`src/rtl/parity_stream_unit_if.sv`:
```
// Stream bundle for parity_stream_unit: input channel, output channel and
// error-counter sideband, with the unit's view (slave) and the source/sink view (master).
interface parity_stream_unit_if #(
    parameter int unsigned DATA_W = 8,
    parameter int unsigned CNT_W  = 8
);
    logic              mode_odd;
    logic              in_valid;
    logic              in_ready;
    logic [DATA_W-1:0] in_data;
    logic              in_par;
    logic              in_last;
    logic              out_valid;
    logic              out_ready;
    logic [DATA_W-1:0] out_data;
    logic              out_par;
    logic              out_err;
    logic              out_last;
    logic              out_frame_par;
    logic              err_clr;
    logic [CNT_W-1:0]  err_count;

    modport slave (
        input  mode_odd, in_valid, in_data, in_par, in_last, out_ready, err_clr,
        output in_ready, out_valid, out_data, out_par, out_err, out_last, out_frame_par,
               err_count
    );

    modport master (
        output mode_odd, in_valid, in_data, in_par, in_last, out_ready, err_clr,
        input  in_ready, out_valid, out_data, out_par, out_err, out_last, out_frame_par,
               err_count
    );
endinterface

```
`src/rtl/parity_stream_unit.sv`:
```
// Pipelined per-word and per-frame parity generator/checker with a single
// registered output stage and a saturating mismatch counter.
module parity_stream_unit #(
    parameter int unsigned DATA_W = 8,
    parameter int unsigned CNT_W  = 8
) (
    input  logic                  clk,
    input  logic                  rst,
    parity_stream_unit_if.slave   bus
);

    typedef enum logic {StIdle, StInFrame} state_e;

    state_e            r_state;
    logic              r_mode;
    logic              r_acc;
    logic              r_out_valid;
    logic [DATA_W-1:0] r_out_data;
    logic              r_out_par;
    logic              r_out_err;
    logic              r_out_last;
    logic              r_out_frame_par;
    logic [CNT_W-1:0]  r_err_count;

    logic w_ready;
    logic w_accept;
    logic w_mode;
    logic w_p;
    logic w_err;
    logic w_err_hit;

    assign w_ready   = !r_out_valid || bus.out_ready;
    assign w_accept  = bus.in_valid && w_ready;
    // Mode is taken live on a frame's first word, then frozen until its last word.
    assign w_mode    = (r_state == StInFrame) ? r_mode : bus.mode_odd;
    assign w_p       = ^bus.in_data;
    assign w_err     = w_p ^ bus.in_par ^ w_mode;
    assign w_err_hit = w_accept && w_err;

    always_ff @(posedge clk or posedge rst) begin
        if (rst) begin
            r_state         <= StIdle;
            r_mode          <= 1'b0;
            r_acc           <= 1'b0;
            r_out_valid     <= 1'b0;
            r_out_data      <= '0;
            r_out_par       <= 1'b0;
            r_out_err       <= 1'b0;
            r_out_last      <= 1'b0;
            r_out_frame_par <= 1'b0;
            r_err_count     <= '0;
        end else begin
            if (w_accept) begin
                r_out_valid     <= 1'b1;
                r_out_data      <= bus.in_data;
                r_out_par       <= w_p ^ w_mode;
                r_out_err       <= w_err;
                r_out_last      <= bus.in_last;
                r_out_frame_par <= bus.in_last ? (r_acc ^ w_p ^ w_mode) : 1'b0;
                if (bus.in_last) begin
                    r_acc   <= 1'b0;
                    r_state <= StIdle;
                end else begin
                    r_acc <= r_acc ^ w_p;
                    if (r_state == StIdle) begin
                        r_state <= StInFrame;
                        r_mode  <= bus.mode_odd;
                    end
                end
            end else if (bus.out_ready) begin
                r_out_valid     <= 1'b0;
                r_out_frame_par <= 1'b0;
            end

            if (bus.err_clr) begin
                r_err_count <= w_err_hit ? CNT_W'(1) : '0;
            end else if (w_err_hit && (r_err_count != '1)) begin
                r_err_count <= r_err_count + CNT_W'(1);
            end
        end
    end

    assign bus.in_ready      = w_ready;
    assign bus.out_valid     = r_out_valid;
    assign bus.out_data      = r_out_data;
    assign bus.out_par       = r_out_par;
    assign bus.out_err       = r_out_err;
    assign bus.out_last      = r_out_last;
    assign bus.out_frame_par = r_out_frame_par;
    assign bus.err_count     = r_err_count;

endmodule

```
`src/flat_wrapper.sv`:
```
// flat-port wrapper written by rule: the top's interface ports become plain ports
module parity_stream_unit_flat 
#(
    parameter int unsigned DATA_W = 8,
    parameter int unsigned CNT_W  = 8
)
  (clk, rst, bus_mode_odd, bus_in_valid, bus_in_data, bus_in_par, bus_in_last, bus_out_ready, bus_err_clr, bus_in_ready, bus_out_valid, bus_out_data, bus_out_par, bus_out_err, bus_out_last, bus_out_frame_par, bus_err_count);
  parity_stream_unit_if #(.DATA_W(DATA_W), .CNT_W(CNT_W)) bus_i ();
  input  logic clk;
  input  logic rst;
  input wire logic [$bits(bus_i.mode_odd)-1:0] bus_mode_odd;
  input wire logic [$bits(bus_i.in_valid)-1:0] bus_in_valid;
  input wire logic [$bits(bus_i.in_data)-1:0] bus_in_data;
  input wire logic [$bits(bus_i.in_par)-1:0] bus_in_par;
  input wire logic [$bits(bus_i.in_last)-1:0] bus_in_last;
  input wire logic [$bits(bus_i.out_ready)-1:0] bus_out_ready;
  input wire logic [$bits(bus_i.err_clr)-1:0] bus_err_clr;
  output wire logic [$bits(bus_i.in_ready)-1:0] bus_in_ready;
  output wire logic [$bits(bus_i.out_valid)-1:0] bus_out_valid;
  output wire logic [$bits(bus_i.out_data)-1:0] bus_out_data;
  output wire logic [$bits(bus_i.out_par)-1:0] bus_out_par;
  output wire logic [$bits(bus_i.out_err)-1:0] bus_out_err;
  output wire logic [$bits(bus_i.out_last)-1:0] bus_out_last;
  output wire logic [$bits(bus_i.out_frame_par)-1:0] bus_out_frame_par;
  output wire logic [$bits(bus_i.err_count)-1:0] bus_err_count;
  assign bus_i.mode_odd = bus_mode_odd;
  assign bus_i.in_valid = bus_in_valid;
  assign bus_i.in_data = bus_in_data;
  assign bus_i.in_par = bus_in_par;
  assign bus_i.in_last = bus_in_last;
  assign bus_i.out_ready = bus_out_ready;
  assign bus_i.err_clr = bus_err_clr;
  assign bus_in_ready = bus_i.in_ready;
  assign bus_out_valid = bus_i.out_valid;
  assign bus_out_data = bus_i.out_data;
  assign bus_out_par = bus_i.out_par;
  assign bus_out_err = bus_i.out_err;
  assign bus_out_last = bus_i.out_last;
  assign bus_out_frame_par = bus_i.out_frame_par;
  assign bus_err_count = bus_i.err_count;
  parity_stream_unit #(.DATA_W(DATA_W), .CNT_W(CNT_W)) u_core (.clk(clk), .rst(rst), .bus(bus_i));
endmodule
```
`config.mk`:
```
export PLATFORM = asap7
export DESIGN_NAME = parity_stream_unit_flat
export DESIGN_NICKNAME = d
export VERILOG_FILES = /design/src/rtl/parity_stream_unit_if.sv /design/src/rtl/parity_stream_unit.sv /design/src/flat_wrapper.sv
export SDC_FILE = /design/constraint.sdc
export NUM_CORES = 1
export LEC_CHECK = 0
export ABC_AREA = 1
export BUFFER_PORTS_ARGS = -buffer_cell BUFx4_ASAP7_75t_R
export CAP_MARGIN = 20
export CORE_ASPECT_RATIO = 0.75
export CORE_MARGIN = 1
export CORE_UTILIZATION = 50
export CORNER = TC
export CTS_CLUSTER_DIAMETER = 10
export DETAILED_ROUTE_END_ITERATION = 12
export GPL_TIMING_DRIVEN = 1
export MAX_ROUTING_LAYER = M5
export PLACE_DENSITY = 0.79
export SYNTH_ARGS = -nofsm -noshare
export SYNTH_HDL_FRONTEND = slang
export SYNTH_SLANG_ARGS = --single-unit
export TNS_END_PERCENT = 1
```
`constraint.sdc`:
```
# times in ps, capacitances in fF
create_clock -name clk -period 270 [get_ports clk]
set_input_delay 54 -clock clk [delete_from_list [all_inputs] [get_ports clk]]
set_output_delay 54 -clock clk [all_outputs]
set_load 2 [all_outputs]
```
# After elaboration in Yosys (flattened, before gate mapping)
# Cells that the tools add are included.
# word_totals
input_bits	16
output_inout_bits	22
wordCells	37
regBits	24
# op_classes
n_eq_ne	1
bitwise_logic	6
reduce_logical	9
addsub	1
mux	10
# op_table
operator	n
2-to-1 mux 8 bit	2
adder 8 x 1 -> 8 bit, second input constant	1
2-to-1 mux 1 bit	8
inequality test 8 bit, second input constant	1
parity 8 bit	1
bitwise XOR 1 bit	5
nonzero test 2 bit	2
logical AND 1 bit	3
AND reduction 2 bit	1
logical NOT 1 bit	1
logical OR 1 bit	1
NOT 1 bit	1

# Logic depth before layout (Yosys ltp)
# Gate-level depths: netlist (run 1).
# depth
ltp_word	7
mapped_depth	11
depth_no_buf	11

# Least setup slack after synthesis (run 1)
# No wires, ideal clock.
# synth_path
kind	register -> register
startpoint	register u_core.r_err_count[0] (netlist: u_core.bus.err_count[0])
endpoint	register u_core.r_err_count[1] (netlist: u_core.bus.err_count[1])
setup_ps	23.4
t_arrival_ps	279.6
t_required_ps	246.6
period_less_slack_ps	303.1
n_path_buf	0
stages_incl_launch_ff	12
path_slack_ps	-33.1
path_cell_list	DFFASRHQNx1 > INVx4 > NAND2x2 > NOR2x2 > NAND2x2 > OR3x2 > NOR2x2 > NAND2x1 > INVx2 > OAI21x1 > NAND2x1 > NAND2x1
# synth_between
elab_chain_len	3
word_cells_on_any_way	6
# synth_lines
item	line	rtl
start, declared	parity_stream_unit.sv:23	logic [CNT_W-1:0] r_err_count;
start signal, assigned	parity_stream_unit.sv:76	r_err_count <= w_err_hit ? CNT_W'(1) : '0;
start signal, assigned	parity_stream_unit.sv:78	r_err_count <= r_err_count + CNT_W'(1);
adder 8 x 1 -> 8 bit or inequality test 8 bit (tied branches)	parity_stream_unit.sv:78, parity_stream_unit.sv:77	
2-to-1 mux 8 bit or logical AND 1 bit (tied branches)	parity_stream_unit.sv:77	end else if (w_err_hit && (r_err_count != '1)) begin
2-to-1 mux 8 bit or nonzero test 2 bit (tied branches)	--	
# Parallel ways exist; a longest one is shown, timed or not. The select of a mux whose other input is x is not followed.
# A chain may end at the register's enable or synchronous reset.

# Worst setup path after layout (run 1)
# layout_path
startpoint	register u_core.r_err_count[0] (netlist: u_core.bus.err_count[0])
endpoint	register u_core.r_err_count[3] (netlist: u_core.bus.err_count[3])
# The elaborated chain is that of the path after synthesis.

==> flow_metrics.py, run 1 <==
metrics = {
    "timing": {
        "slew_viol_final": 0,
        "post-route-worst-setup-slack_ps": -6.92,
        "finalSetupViolations": 7,
        "achievable-frequency_mhz": 3610,
        "slew-limit-headroom": 0.766,
        "hold_violations": 0,
        "post-route-period-util": 1.03,
        "setup_repair_after_global_routing_missed_its_margin": "true",
        "min_period_ps": 277,
        "worst-slew-pin-transition_ps": 75.0,
        "final.setup_skew_ps": 4.84,
    },
    "power": {
        "leakagePower_nw": 24.8,
        "clkPwrFrac": 0.126,
        "switching_share": 0.389,
        "power_switching_mw": 0.129,
        "p_seq_frac": 0.328,
        "intPower_mw": 0.202,
        "irDropWorstVdd_mv": 4.48,
        "comb_power_share": 0.546,
        "power.density_cell_area_nw_per_um2": 10300,
    },
    "grt": {
        "global_route.overflow_total": 0,
        "grtUsageTotal": 0.0955,
        "first_global_vias": 1707,
        "largest_net_degree_at_the_start_of_global_routing": 25,
        "grt_pass1_wl_um": 742,
    },
    "detailed_routing": {
        "wire_length_on_m3_um": 201,
        "route.detailed.drc": 0,
        "m4RoutedLength_um": 29,
        "vias_per_instance": 5.54,
        "drt.antenna.violating_nets": 0,
        "drt_iter0_drc": 7,
        "wl_per_cell_um": 1.39,
        "detail_route.first_pass.iterations": 2,
        "vias": 1685,
        "routed_wirelength_um": 424,
        "wl_m2_um": 177,
    },
    "critical_path": {
        "critical_path.max_fanout": 7,
        "start_kind": "flip-flop",
        "cp_data_required_time_ps": 303,
        "setup.worst_path.class": "flip-flop to flip-flop",
        "cp.depth": 11,
        "timing.critical_path.to_type": "flip-flop",
        "rr_worst_depth": 11,
        "crit_buf_inv": 2,
        "worst_path_dominant_cell_family": "simple AND/OR/NAND/NOR gates",
        "path_cells": "INVx4 -> NAND2x2 -> NOR2x2 -> NAND2x2 -> OR3x2 -> NOR2x2 -> NAND2x2 -> AOI21x1 -> BUFx6f -> NAND2x1 -> NAND2x1",
        "critical_path.most_common_cell": "NAND2x2_ASAP7_75t_R",
        "cpPeakStageDelay_ps": 78,
        "critical_path_arrival_ps": 309,
        "cp_slowest_cell": "DFFASRHQNx1_ASAP7_75t_R",
    },
    "die": {
        "floorplan.rows": 21,
        "die_area_um2": 79.1,
        "coreArea_um2": 44.7,
        "die_x_um": 9.94,
        "die_h_um": 7.96,
        "io_pins": 38,
        "start_util": 0.529,
    },
    "cts": {
        "tritoncts_sinks": 24,
        "htreeDepth": 1,
        "clkTransAtPathRegs_ps": 39,
        "cts_tree": "built",
        "cts-root-buf": "BUFx2_ASAP7_75t_R",
        "max-clock-path-buffers": 2,
        "insertion_delay_ps": 48,
        "cts-buffers-inserted": 3,
    },
    "layout": {
        "cell_area_after_layout_um2": 32.0,
        "layout.cells.non_filler": 304,
        "multiInputGateArea_um2": 13.0,
        "ff_latch_area_um2": 9.10,
        "layout-drive-gt1-share": 0.389,
        "layout.cells.most_common_list": "BUFx4_ASAP7_75t_R (37), NAND2x1_ASAP7_75t_R (27), INVx1_ASAP7_75t_R (24), DFFASRHQNx1_ASAP7_75t_R (24), TIEHIx1_ASAP7_75t_R (24)",
        "nFillCells": 244,
        "insertedDiodeCount": 0,
        "layout_commonest_cell": "BUFx4_ASAP7_75t_R",
        "design.final.nets": 280,
        "areaGrowthSynthToFinish_pct": 35.4,
    },
    "yosys": {
        "synth_cell_type_count": 23,
        "syn_avg_cell_area_um2": 0.131,
        "post_synth_instance_area_um2": 23.6,
        "post_synthesis_cell_count": 180,
        "postSynthRegisterBits": 24,
        "proportion_of_synthesized_chip_area_in_sequential_cells": 0.385,
        "synth.yosys.warnings": 1,
    },
    "placement": {
        "port-buffer-count": 37,
        "place.detailed.instances": 297,
        "gp_congestion": 0.567,
        "dp.final_hpwl_um": 341,
        "placedInstanceArea_um2": 31.2,
    },
    "run_status": {
        "outcome": "complete, but fails checks",
        "violations": "setup timing",
    },
    "hold_path": {
        "min_path_type": "input port to async pin",
    },
    "job": {
        "max_cap_violations": 0,
    },
}
[repair_timing]
item / CTS / global route
setup buffers: 3 / 1
gates resized for setup: 3 / 3
pin swaps: 8 / 7
cloned: 0 / 0
setup endpoints to repair: 8 / 8
hold buffers: 0 / 0
[logic make-up after synthesis]
| logic type | after synthesis | synth area share |
|---|---|---|
| buf+inv | 35 | 0.0758 |
| compound gates | 38 | 0.165 |
| other cells | 1 | 0.00185 |
| flops | 24 | 0.385 |
| simple gates | 67 | 0.269 |
| xor+xnor | 15 | 0.103 |
[flip-flops by register name, indices dropped and copies added (netlist names)]
name                      count
u_core.bus.err_count          8
u_core.bus.out_data           8
u_core.bus.out_err            1
u_core.bus.out_frame_par      1
u_core.bus.out_last           1
u_core.bus.out_par            1
u_core.bus.out_valid          1
u_core.r_acc                  1
u_core.r_mode                 1
u_core.r_state                1
[tightest hold or removal path, stage by stage]
cell	delay, ps
BUFx4_ASAP7_75t_R	22
INVx1_ASAP7_75t_R	7
BUFx3_ASAP7_75t_R	37
[through the flow]
stage / util / setup TNS [ps] / total power [mW] / hold WS, ps / worst slack (ps)
detailed placement: 0.698 / -372 / 0.289 / 69.9 / -46.2
global placement: 0.698 / -349 / 0.288 / 69.8 / -42.6
CTS: 0.711 / -56.5 / 0.331 / 33.7 / -10.1
global route: 0.717 / -92.5 / 0.343 / 33.6 / -15.3
finish: 0.717 / -32.5 / 0.330 / 32.6 / -6.92
floorplan: - / -185 / 0.230 / 61.7 / -25.8
[worst paths after layout]
kind | startpoint | to | slack (ps)
max in group asynchronous | rst | u_core.bus.out_data[4]$_DFFE_PP0P_ | 209
setup / recovery | u_core.bus.err_count[0]$_DFFE_PP0P_ | u_core.bus.err_count[3]$_DFFE_PP0P_ | -7
min in group clk | bus_out_ready | u_core.bus.out_valid$_DFFE_PP0P_ | 34
hold / removal | rst | u_core.bus.err_count[4]$_DFFE_PP0P_ | 33
hold reg to reg | u_core.bus.out_last$_DFFE_PP0P_ | u_core.bus.out_last$_DFFE_PP0P_ | 67
setup reg to reg | u_core.bus.err_count[0]$_DFFE_PP0P_ | u_core.bus.err_count[3]$_DFFE_PP0P_ | -7
[final cells by class]
type,count,share of cell area
tie,24,0.0328
clock buffer,3,0.00683
tap,42,0.0382
timing repair buffer,60,0.185
inverter,31,0.0469
sequential,24,0.284
multi-input combinational,120,0.406
[synth_stat cells]
cell / count / area, µm²
AND2x2_ASAP7_75t_R: 2 / 0.175
AND3x1_ASAP7_75t_R: 16 / 1.40
AO21x1_ASAP7_75t_R: 17 / 1.49
AOI21x1_ASAP7_75t_R: 9 / 1.05
BUFx2_ASAP7_75t_R: 3 / 0.219
BUFx3_ASAP7_75t_R: 1 / 0.0875
DFFASRHQNx1_ASAP7_75t_R: 24 / 9.10
INVx1_ASAP7_75t_R: 25 / 1.09
INVx2_ASAP7_75t_R: 4 / 0.233
INVx3_ASAP7_75t_R: 1 / 0.0729
INVx4_ASAP7_75t_R: 1 / 0.0875
NAND2x1_ASAP7_75t_R: 32 / 2.80
NAND2x2_ASAP7_75t_R: 4 / 0.583
NOR2x1_ASAP7_75t_R: 6 / 0.525
NOR2x2_ASAP7_75t_R: 4 / 0.583
OA211x2_ASAP7_75t_R: 1 / 0.117
OA21x2_ASAP7_75t_R: 2 / 0.204
OAI21x1_ASAP7_75t_R: 9 / 1.05
OR3x2_ASAP7_75t_R: 1 / 0.102
OR4x1_ASAP7_75t_R: 2 / 0.204
TIEHIx1_ASAP7_75t_R: 1 / 0.0437
XNOR2x1_ASAP7_75t_R: 2 / 0.350
XOR2x2_ASAP7_75t_R: 13 / 2.08
[power groups by stage]
| stage | logic [mW] | registers (mW) | clock network (mW) |
|---|---|---|---|
| after floorplan | 0.118 | 0.111 | 0 |
| after global placement | 0.177 | 0.111 | 0 |
| after detailed placement | 0.178 | 0.111 | 0 |
| after CTS | 0.180 | 0.108 | 0.0420 |
| after global routing | 0.189 | 0.109 | 0.0444 |
| final | 0.180 | 0.108 | 0.0416 |
[layer usage]
metal	track usage	share of wire	vias up
M2	0.165	0.42	891
M4	0.0277	0.068	19
M6	-	0	0
M1	-	-	700
M5	0.0149	0.035	0
M7	-	0	-
M3	0.148	0.47	75
Power figures use the tool's default switching activity.
==> run 2, diff against run 1 <==
- CORE_UTILIZATION: 50 -> 51
- CTS_BUF_LIST: not set -> BUFx8_ASAP7_75t_R
==> run 2 against run 1 <==
  * Clock skew decreased by 2.2 ps
  * Clock power increased by 100%
  * Sequential share of layout area decreased by 0.42 points
  * The run still ends with setup timing unresolved
  * Combinational power about the same
  * Wire length increased by 0.71%
==> flow_metrics.py, run 2 (same netlist as run 1, synthesis figures left out) <==
metrics = {
    "layout": {
        "areaGrowthSynthToFinish_pct": 37.5,
        "multiInputGateArea_um2": 12.9,
        "utilization": 0.732,
        "layout.cells.most_common_list": "BUFx4_ASAP7_75t_R (37), NAND2x1_ASAP7_75t_R (28), INVx1_ASAP7_75t_R (24), DFFASRHQNx1_ASAP7_75t_R (24), TIEHIx1_ASAP7_75t_R (24)",
        "insertedDiodeCount": 0,
        "nFillCells": 257,
        "layout_commonest_cell": "BUFx4_ASAP7_75t_R",
        "layout-drive-gt1-share": 0.390,
        "design.final.nets": 281,
        "ff_latch_area_um2": 9.10,
        "cell_area_after_layout_um2": 32.5,
    },
    "cts": {
        "cts_tree": "built",
        "cts_hold_repair.buffers": 0,
        "max-clock-path-buffers": 2,
        "htreeDepth": 1,
        "cts-root-buf": "BUFx8_ASAP7_75t_R",
        "tritoncts_sinks": 24,
        "clkTransAtPathRegs_ps": 17,
        "cts-buffers-inserted": 3,
        "insertion_delay_ps": 46,
    },
    "run_status": {
        "violations": "setup timing",
        "outcome": "complete, but fails checks",
    },
    "timing": {
        "final.setup_skew_ps": 2.67,
        "timing.hold.ws_ps": 42.7,
        "worst-slew-pin-transition_ps": 75.7,
        "setup_repair_after_global_routing_missed_its_margin": "true",
        "fin_setup_tns_ps": -12.0,
        "post-route-period-util": 1.01,
        "post-route-worst-setup-slack_ps": -2.89,
        "slew_viol_final": 0,
        "achievable-frequency_mhz": 3660,
        "hold_violations": 0,
        "min_period_ps": 273,
        "slew-limit-headroom": 0.763,
        "finalSetupViolations": 5,
    },
    "critical_path": {
        "setup.worst_path.class": "flip-flop to flip-flop",
        "cp_data_required_time_ps": 299,
        "timing.critical_path.to_type": "flip-flop",
        "critical_path_arrival_ps": 302,
        "start_kind": "flip-flop",
        "critical_path.max_fanout": 7,
        "regToRegSetupSlack_ps": -3,
    },
    "power": {
        "irDropWorstVdd_mv": 4.26,
        "totalPowerFinal_mw": 0.373,
        "power.density_cell_area_nw_per_um2": 11500,
        "leakagePower_nw": 25.7,
    },
    "grt": {
        "global_route.overflow_total": 0,
        "grt_pass1_wl_um": 742,
        "largest_net_degree_at_the_start_of_global_routing": 25,
        "first_global_vias": 1681,
        "grtUsageTotal": 0.0964,
    },
    "placement": {
        "dp.final_hpwl_um": 347,
        "port-buffer-count": 37,
        "placedInstanceArea_um2": 31.3,
        "gp_congestion": 0.578,
    },
    "detailed_routing": {
        "vias": 1752,
        "drt.antenna.violating_nets": 0,
        "vias_per_instance": 5.73,
        "route.detailed.drc": 0,
        "routed_wirelength_um": 427,
        "detail_route.first_pass.iterations": 5,
        "drt_iter0_drc": 21,
        "wl_per_cell_um": 1.40,
    },
    "job": {
        "max_cap_violations": 0,
    },
    "hold_path": {
        "min_path_type": "input port to async pin",
    },
    "die": {
        "floorplan.rows": 21,
        "die_h_um": 7.90,
        "start_util": 0.533,
        "die_area_um2": 77.9,
        "io_pins": 38,
        "die_x_um": 9.86,
        "coreArea_um2": 44.4,
    },
}
-- run 2: cell count changes in the layout (fill, tap and decap cells not counted) --
cell and change:
NAND2x2_ASAP7_75t_R -1, BUFx8_ASAP7_75t_R +4, BUFx2_ASAP7_75t_R -3, NAND2x1_ASAP7_75t_R +1
BUFx3_ASAP7_75t_R +2, BUFx4f_ASAP7_75t_R -1
-- run 2: cell type report --
| cell class | instances | share of cell area |
|---|---|---|
| timing repair buffer | 61 | 0.184 |
| clock buffer | 4 | 0.0215 |
| tap | 42 | 0.0377 |
| tie | 24 | 0.0323 |
| multi-input combinational | 120 | 0.398 |
| sequential | 24 | 0.280 |
| inverter | 31 | 0.0462 |
-- run 2: worst paths after layout --
kind / cells past startpoint / endpoint / from
min in group clk: 3 / u_core.bus.out_valid$_DFFE_PP0P_ / bus_out_ready
worst max-delay path: 11 / u_core.bus.err_count[4]$_DFFE_PP0P_ / u_core.bus.err_count[0]$_DFFE_PP0P_
max in group asynchronous: 3 / u_core.bus.err_count[2]$_DFFE_PP0P_ / rst
worst min-delay path: 3 / u_core.bus.out_data[7]$_DFFE_PP0P_ / rst
worst max register to register: 11 / u_core.bus.err_count[4]$_DFFE_PP0P_ / u_core.bus.err_count[0]$_DFFE_PP0P_
worst min register to register: 2 / u_core.bus.out_data[4]$_DFFE_PP0P_ / u_core.bus.out_data[4]$_DFFE_PP0P_
-- run 2: routing by layer --
metal | wire length [µm] | vias up | global-route usage
M7 | 0 | - | -
M5 | 13 | 0 | 0.0156
M3 | 194 | 114 | 0.142
M6 | 0 | 0 | -
M2 | 169 | 916 | 0.174
M4 | 50 | 18 | 0.0284
M1 | - | 704 | -
-- run 2: report_power, final --
group / internal [mW] / switching, mW / total, mW
combinational: 0.0907 / 0.0894 / 0.180
sequential: 0.100 / 0.00933 / 0.109
clock: 0.0503 / 0.0330 / 0.0833
total: 0.241 / 0.132 / 0.373
-- run 2: repair_timing --
action | in CTS | in global routing
setup endpoints to repair | 8 | 7
resized for setup | 3 | 1
setup buffers | 2 | 2
pin swaps | 6 | 8
-- run 2: through the flow --
stage | setup slack, ps | instances
2_1_floorplan | -25.8 | 203
3_3_place_gp | -43.0 | 298
4_1_cts | -5.88 | 304
6_report | -2.89 | 306
3_5_place_dp | -45.4 | 298
5_1_grt | -11.6 | 306
-- run 2: critical path: stages, from the launching register on --
cell and delay, ps:
DFFASRHQNx1_ASAP7_75t_R 73, INVx4_ASAP7_75t_R 15, NAND2x2_ASAP7_75t_R 12, NOR2x2_ASAP7_75t_R 14, NAND2x2_ASAP7_75t_R 11, OR3x2_ASAP7_75t_R 38, NOR2x2_ASAP7_75t_R 16, NAND2x2_ASAP7_75t_R 12
AOI21x1_ASAP7_75t_R 15, BUFx6f_ASAP7_75t_R 23, NAND2x1_ASAP7_75t_R 11, NAND2x1_ASAP7_75t_R 14
==> run 3, diff against run 2 <==
- RECOVER_POWER: not set -> 100
==> run 3 against run 2 <==
  * The run still ends with setup timing unresolved
  * Maximum frequency hardly changed
  * Power decreased by 0.22%
  * Worst setup slack gained 0.26 ps
  * Worst hold slack better by 0.56 ps
  * Die area is the same
  * Critical path type unchanged
  * Largest cell class unchanged
==> flow_metrics.py, run 3 (same netlist as run 1, synthesis figures left out) <==
metrics = {
    "run_status": {
        "outcome": "complete, but fails checks",
        "violations": "setup timing",
    },
    "layout": {
        "multiInputGateArea_um2": 12.9,
        "layout-drive-gt1-share": 0.390,
        "ff_latch_area_um2": 9.10,
        "utilization": 0.731,
        "areaGrowthSynthToFinish_pct": 37.2,
        "insertedDiodeCount": 0,
        "cell_area_after_layout_um2": 32.5,
        "layout_commonest_cell": "BUFx4_ASAP7_75t_R",
        "layout.cells.most_common_list": "BUFx4_ASAP7_75t_R (37), NAND2x1_ASAP7_75t_R (28), INVx1_ASAP7_75t_R (24), DFFASRHQNx1_ASAP7_75t_R (24), TIEHIx1_ASAP7_75t_R (24)",
        "nFillCells": 257,
        "design.final.nets": 281,
    },
    "die": {
        "coreArea_um2": 44.4,
        "die_area_um2": 77.9,
        "start_util": 0.533,
        "die_h_um": 7.90,
        "floorplan.rows": 21,
        "die_x_um": 9.86,
        "io_pins": 38,
    },
    "cts": {
        "max-clock-path-buffers": 2,
        "tritoncts_sinks": 24,
        "cts-root-buf": "BUFx8_ASAP7_75t_R",
        "cts-buffers-inserted": 3,
        "clkTransAtPathRegs_ps": 18,
        "insertion_delay_ps": 46,
        "htreeDepth": 1,
        "cts_tree": "built",
    },
    "timing": {
        "timing.hold.ws_ps": 43.3,
        "slew-limit-headroom": 0.661,
        "finalSetupViolations": 5,
        "min_period_ps": 273,
        "achievable-frequency_mhz": 3670,
        "hold_violations": 0,
        "setup_repair_after_global_routing_missed_its_margin": "true",
        "post-route-worst-setup-slack_ps": -2.64,
        "slew_viol_final": 0,
        "final.setup_skew_ps": 2.67,
        "worst-slew-pin-transition_ps": 108,
        "fin_setup_tns_ps": -10.7,
        "post-route-period-util": 1.01,
    },
    "detailed_routing": {
        "wl_per_cell_um": 1.40,
        "vias": 1752,
        "drt_iter0_drc": 21,
        "detail_route.first_pass.iterations": 5,
        "route.detailed.drc": 0,
        "drt.antenna.violating_nets": 0,
        "routed_wirelength_um": 427,
        "vias_per_instance": 5.73,
    },
    "power": {
        "p_seq_frac": 0.294,
        "comb_power_share": 0.482,
        "leakagePower_nw": 25.5,
        "power.density_cell_area_nw_per_um2": 11500,
        "switching_share": 0.354,
        "clkPwrFrac": 0.224,
        "intPower_mw": 0.240,
        "irDropWorstVdd_mv": 4.26,
        "power_switching_mw": 0.132,
    },
    "critical_path": {
        "critical_path.max_fanout": 7,
        "critical_path_arrival_ps": 301,
        "cpPeakStageDelay_ps": 73,
        "start_kind": "flip-flop",
        "cp_data_required_time_ps": 299,
        "path_cells": "INVx4 -> NAND2x2 -> NOR2x2 -> NAND2x2 -> OR3x2 -> NOR2x2 -> NAND2x2 -> AOI21x1 -> BUFx6f -> NAND2x1 -> NAND2x1",
        "cp_slowest_cell": "DFFASRHQNx1_ASAP7_75t_R",
        "critical_path.most_common_cell": "NAND2x2_ASAP7_75t_R",
        "timing.critical_path.to_type": "flip-flop",
        "setup.worst_path.class": "flip-flop to flip-flop",
    },
    "grt": {
        "global_route.overflow_total": 0,
        "largest_net_degree_at_the_start_of_global_routing": 25,
        "grtUsageTotal": 0.0964,
        "first_global_vias": 1681,
        "grt_pass1_wl_um": 742,
    },
    "placement": {
        "placedInstanceArea_um2": 31.3,
        "port-buffer-count": 37,
        "pre_cts_slack_ps": -45.4,
        "dp.final_hpwl_um": 347,
        "gp_congestion": 0.578,
    },
    "hold_path": {
        "min_path_type": "input port to flip-flop",
    },
    "job": {
        "max_cap_violations": 0,
    },
}
## run 3: cell types whose count changed in the layout (fill, tap and decap cells not counted)
| cell | change |
|---|---|
| BUFx2_ASAP7_75t_R | +4 |
| BUFx3_ASAP7_75t_R | -4 |
## run 3: worst paths after layout
check,start,to,slack [ps],cells past startpoint
min in group asynchronous,rst,u_core.bus.out_data[7]$_DFFE_PP0P_,53,3
max in group asynchronous,rst,u_core.bus.err_count[2]$_DFFE_PP0P_,191,3
setup reg to reg,u_core.bus.err_count[0]$_DFFE_PP0P_,u_core.bus.err_count[4]$_DFFE_PP0P_,-3,11
setup / recovery,u_core.bus.err_count[0]$_DFFE_PP0P_,u_core.bus.err_count[4]$_DFFE_PP0P_,-3,11
hold reg to reg,u_core.bus.out_data[4]$_DFFE_PP0P_,u_core.bus.out_data[4]$_DFFE_PP0P_,70,2
hold / removal,bus_out_ready,u_core.bus.out_valid$_DFFE_PP0P_,43,3
## run 3: final cells by class
class | count | area share
repair buffers | 61 | 0.183
well taps | 42 | 0.0377
multi-input cells | 120 | 0.399
inverters | 31 | 0.0463
clock buffers | 4 | 0.0216
flip-flops and latches | 24 | 0.280
tie cells | 24 | 0.0323
## run 3: worst max-delay path, delay by kind of cell, from the launching register on
| kind | cells | cell delay, ps |
|---|---|---|
| buf+inv | 2 | 38 |
| flops | 1 | 73 |
| compound gates | 1 | 15 |
| simple gates | 8 | 128 |
## run 3: through the flow
| stage | std cells | power [mW] |
|---|---|---|
| 3_3_place_gp | 298 | 0.288 |
| 2_1_floorplan | 203 | 0.230 |
| 5_1_grt | 306 | 0.385 |
| 3_5_place_dp | 298 | 0.290 |
| 6_report | 306 | 0.372 |
| 4_1_cts | 304 | 0.373 |
## run 3: per-layer routing
| metal | up-vias | track usage | share of wire | routed length (µm) |
|---|---|---|---|---|
| M1 | 704 | - | - | - |
| M7 | - | - | 0 | 0 |
| M2 | 916 | 0.174 | 0.40 | 169 |
| M6 | 0 | - | 0 | 0 |
| M5 | 0 | 0.0156 | 0.030 | 13 |
| M4 | 18 | 0.0284 | 0.12 | 50 |
| M3 | 114 | 0.142 | 0.45 | 194 |
## run 3: power groups by stage
| stage | Sequential, mW | Combinational [mW] | Clock (mW) |
|---|---|---|---|
| 3_3_place_gp | 0.111 | 0.177 | 0 |
| 5_1_grt | 0.110 | 0.188 | 0.0864 |
| 4_1_cts | 0.110 | 0.179 | 0.0844 |
| 3_5_place_dp | 0.112 | 0.178 | 0 |
| 2_1_floorplan | 0.111 | 0.118 | 0 |
| 6_report | 0.109 | 0.179 | 0.0833 |
## run 3: timing repair
item / CTS / global route
hold buffers: 0 / 0
hold endpoints to repair: 0 / 0
setup endpoints to repair: 8 / 7
gates resized for setup: 3 / 1
setup buffers: 2 / 2
pin swaps: 6 / 8
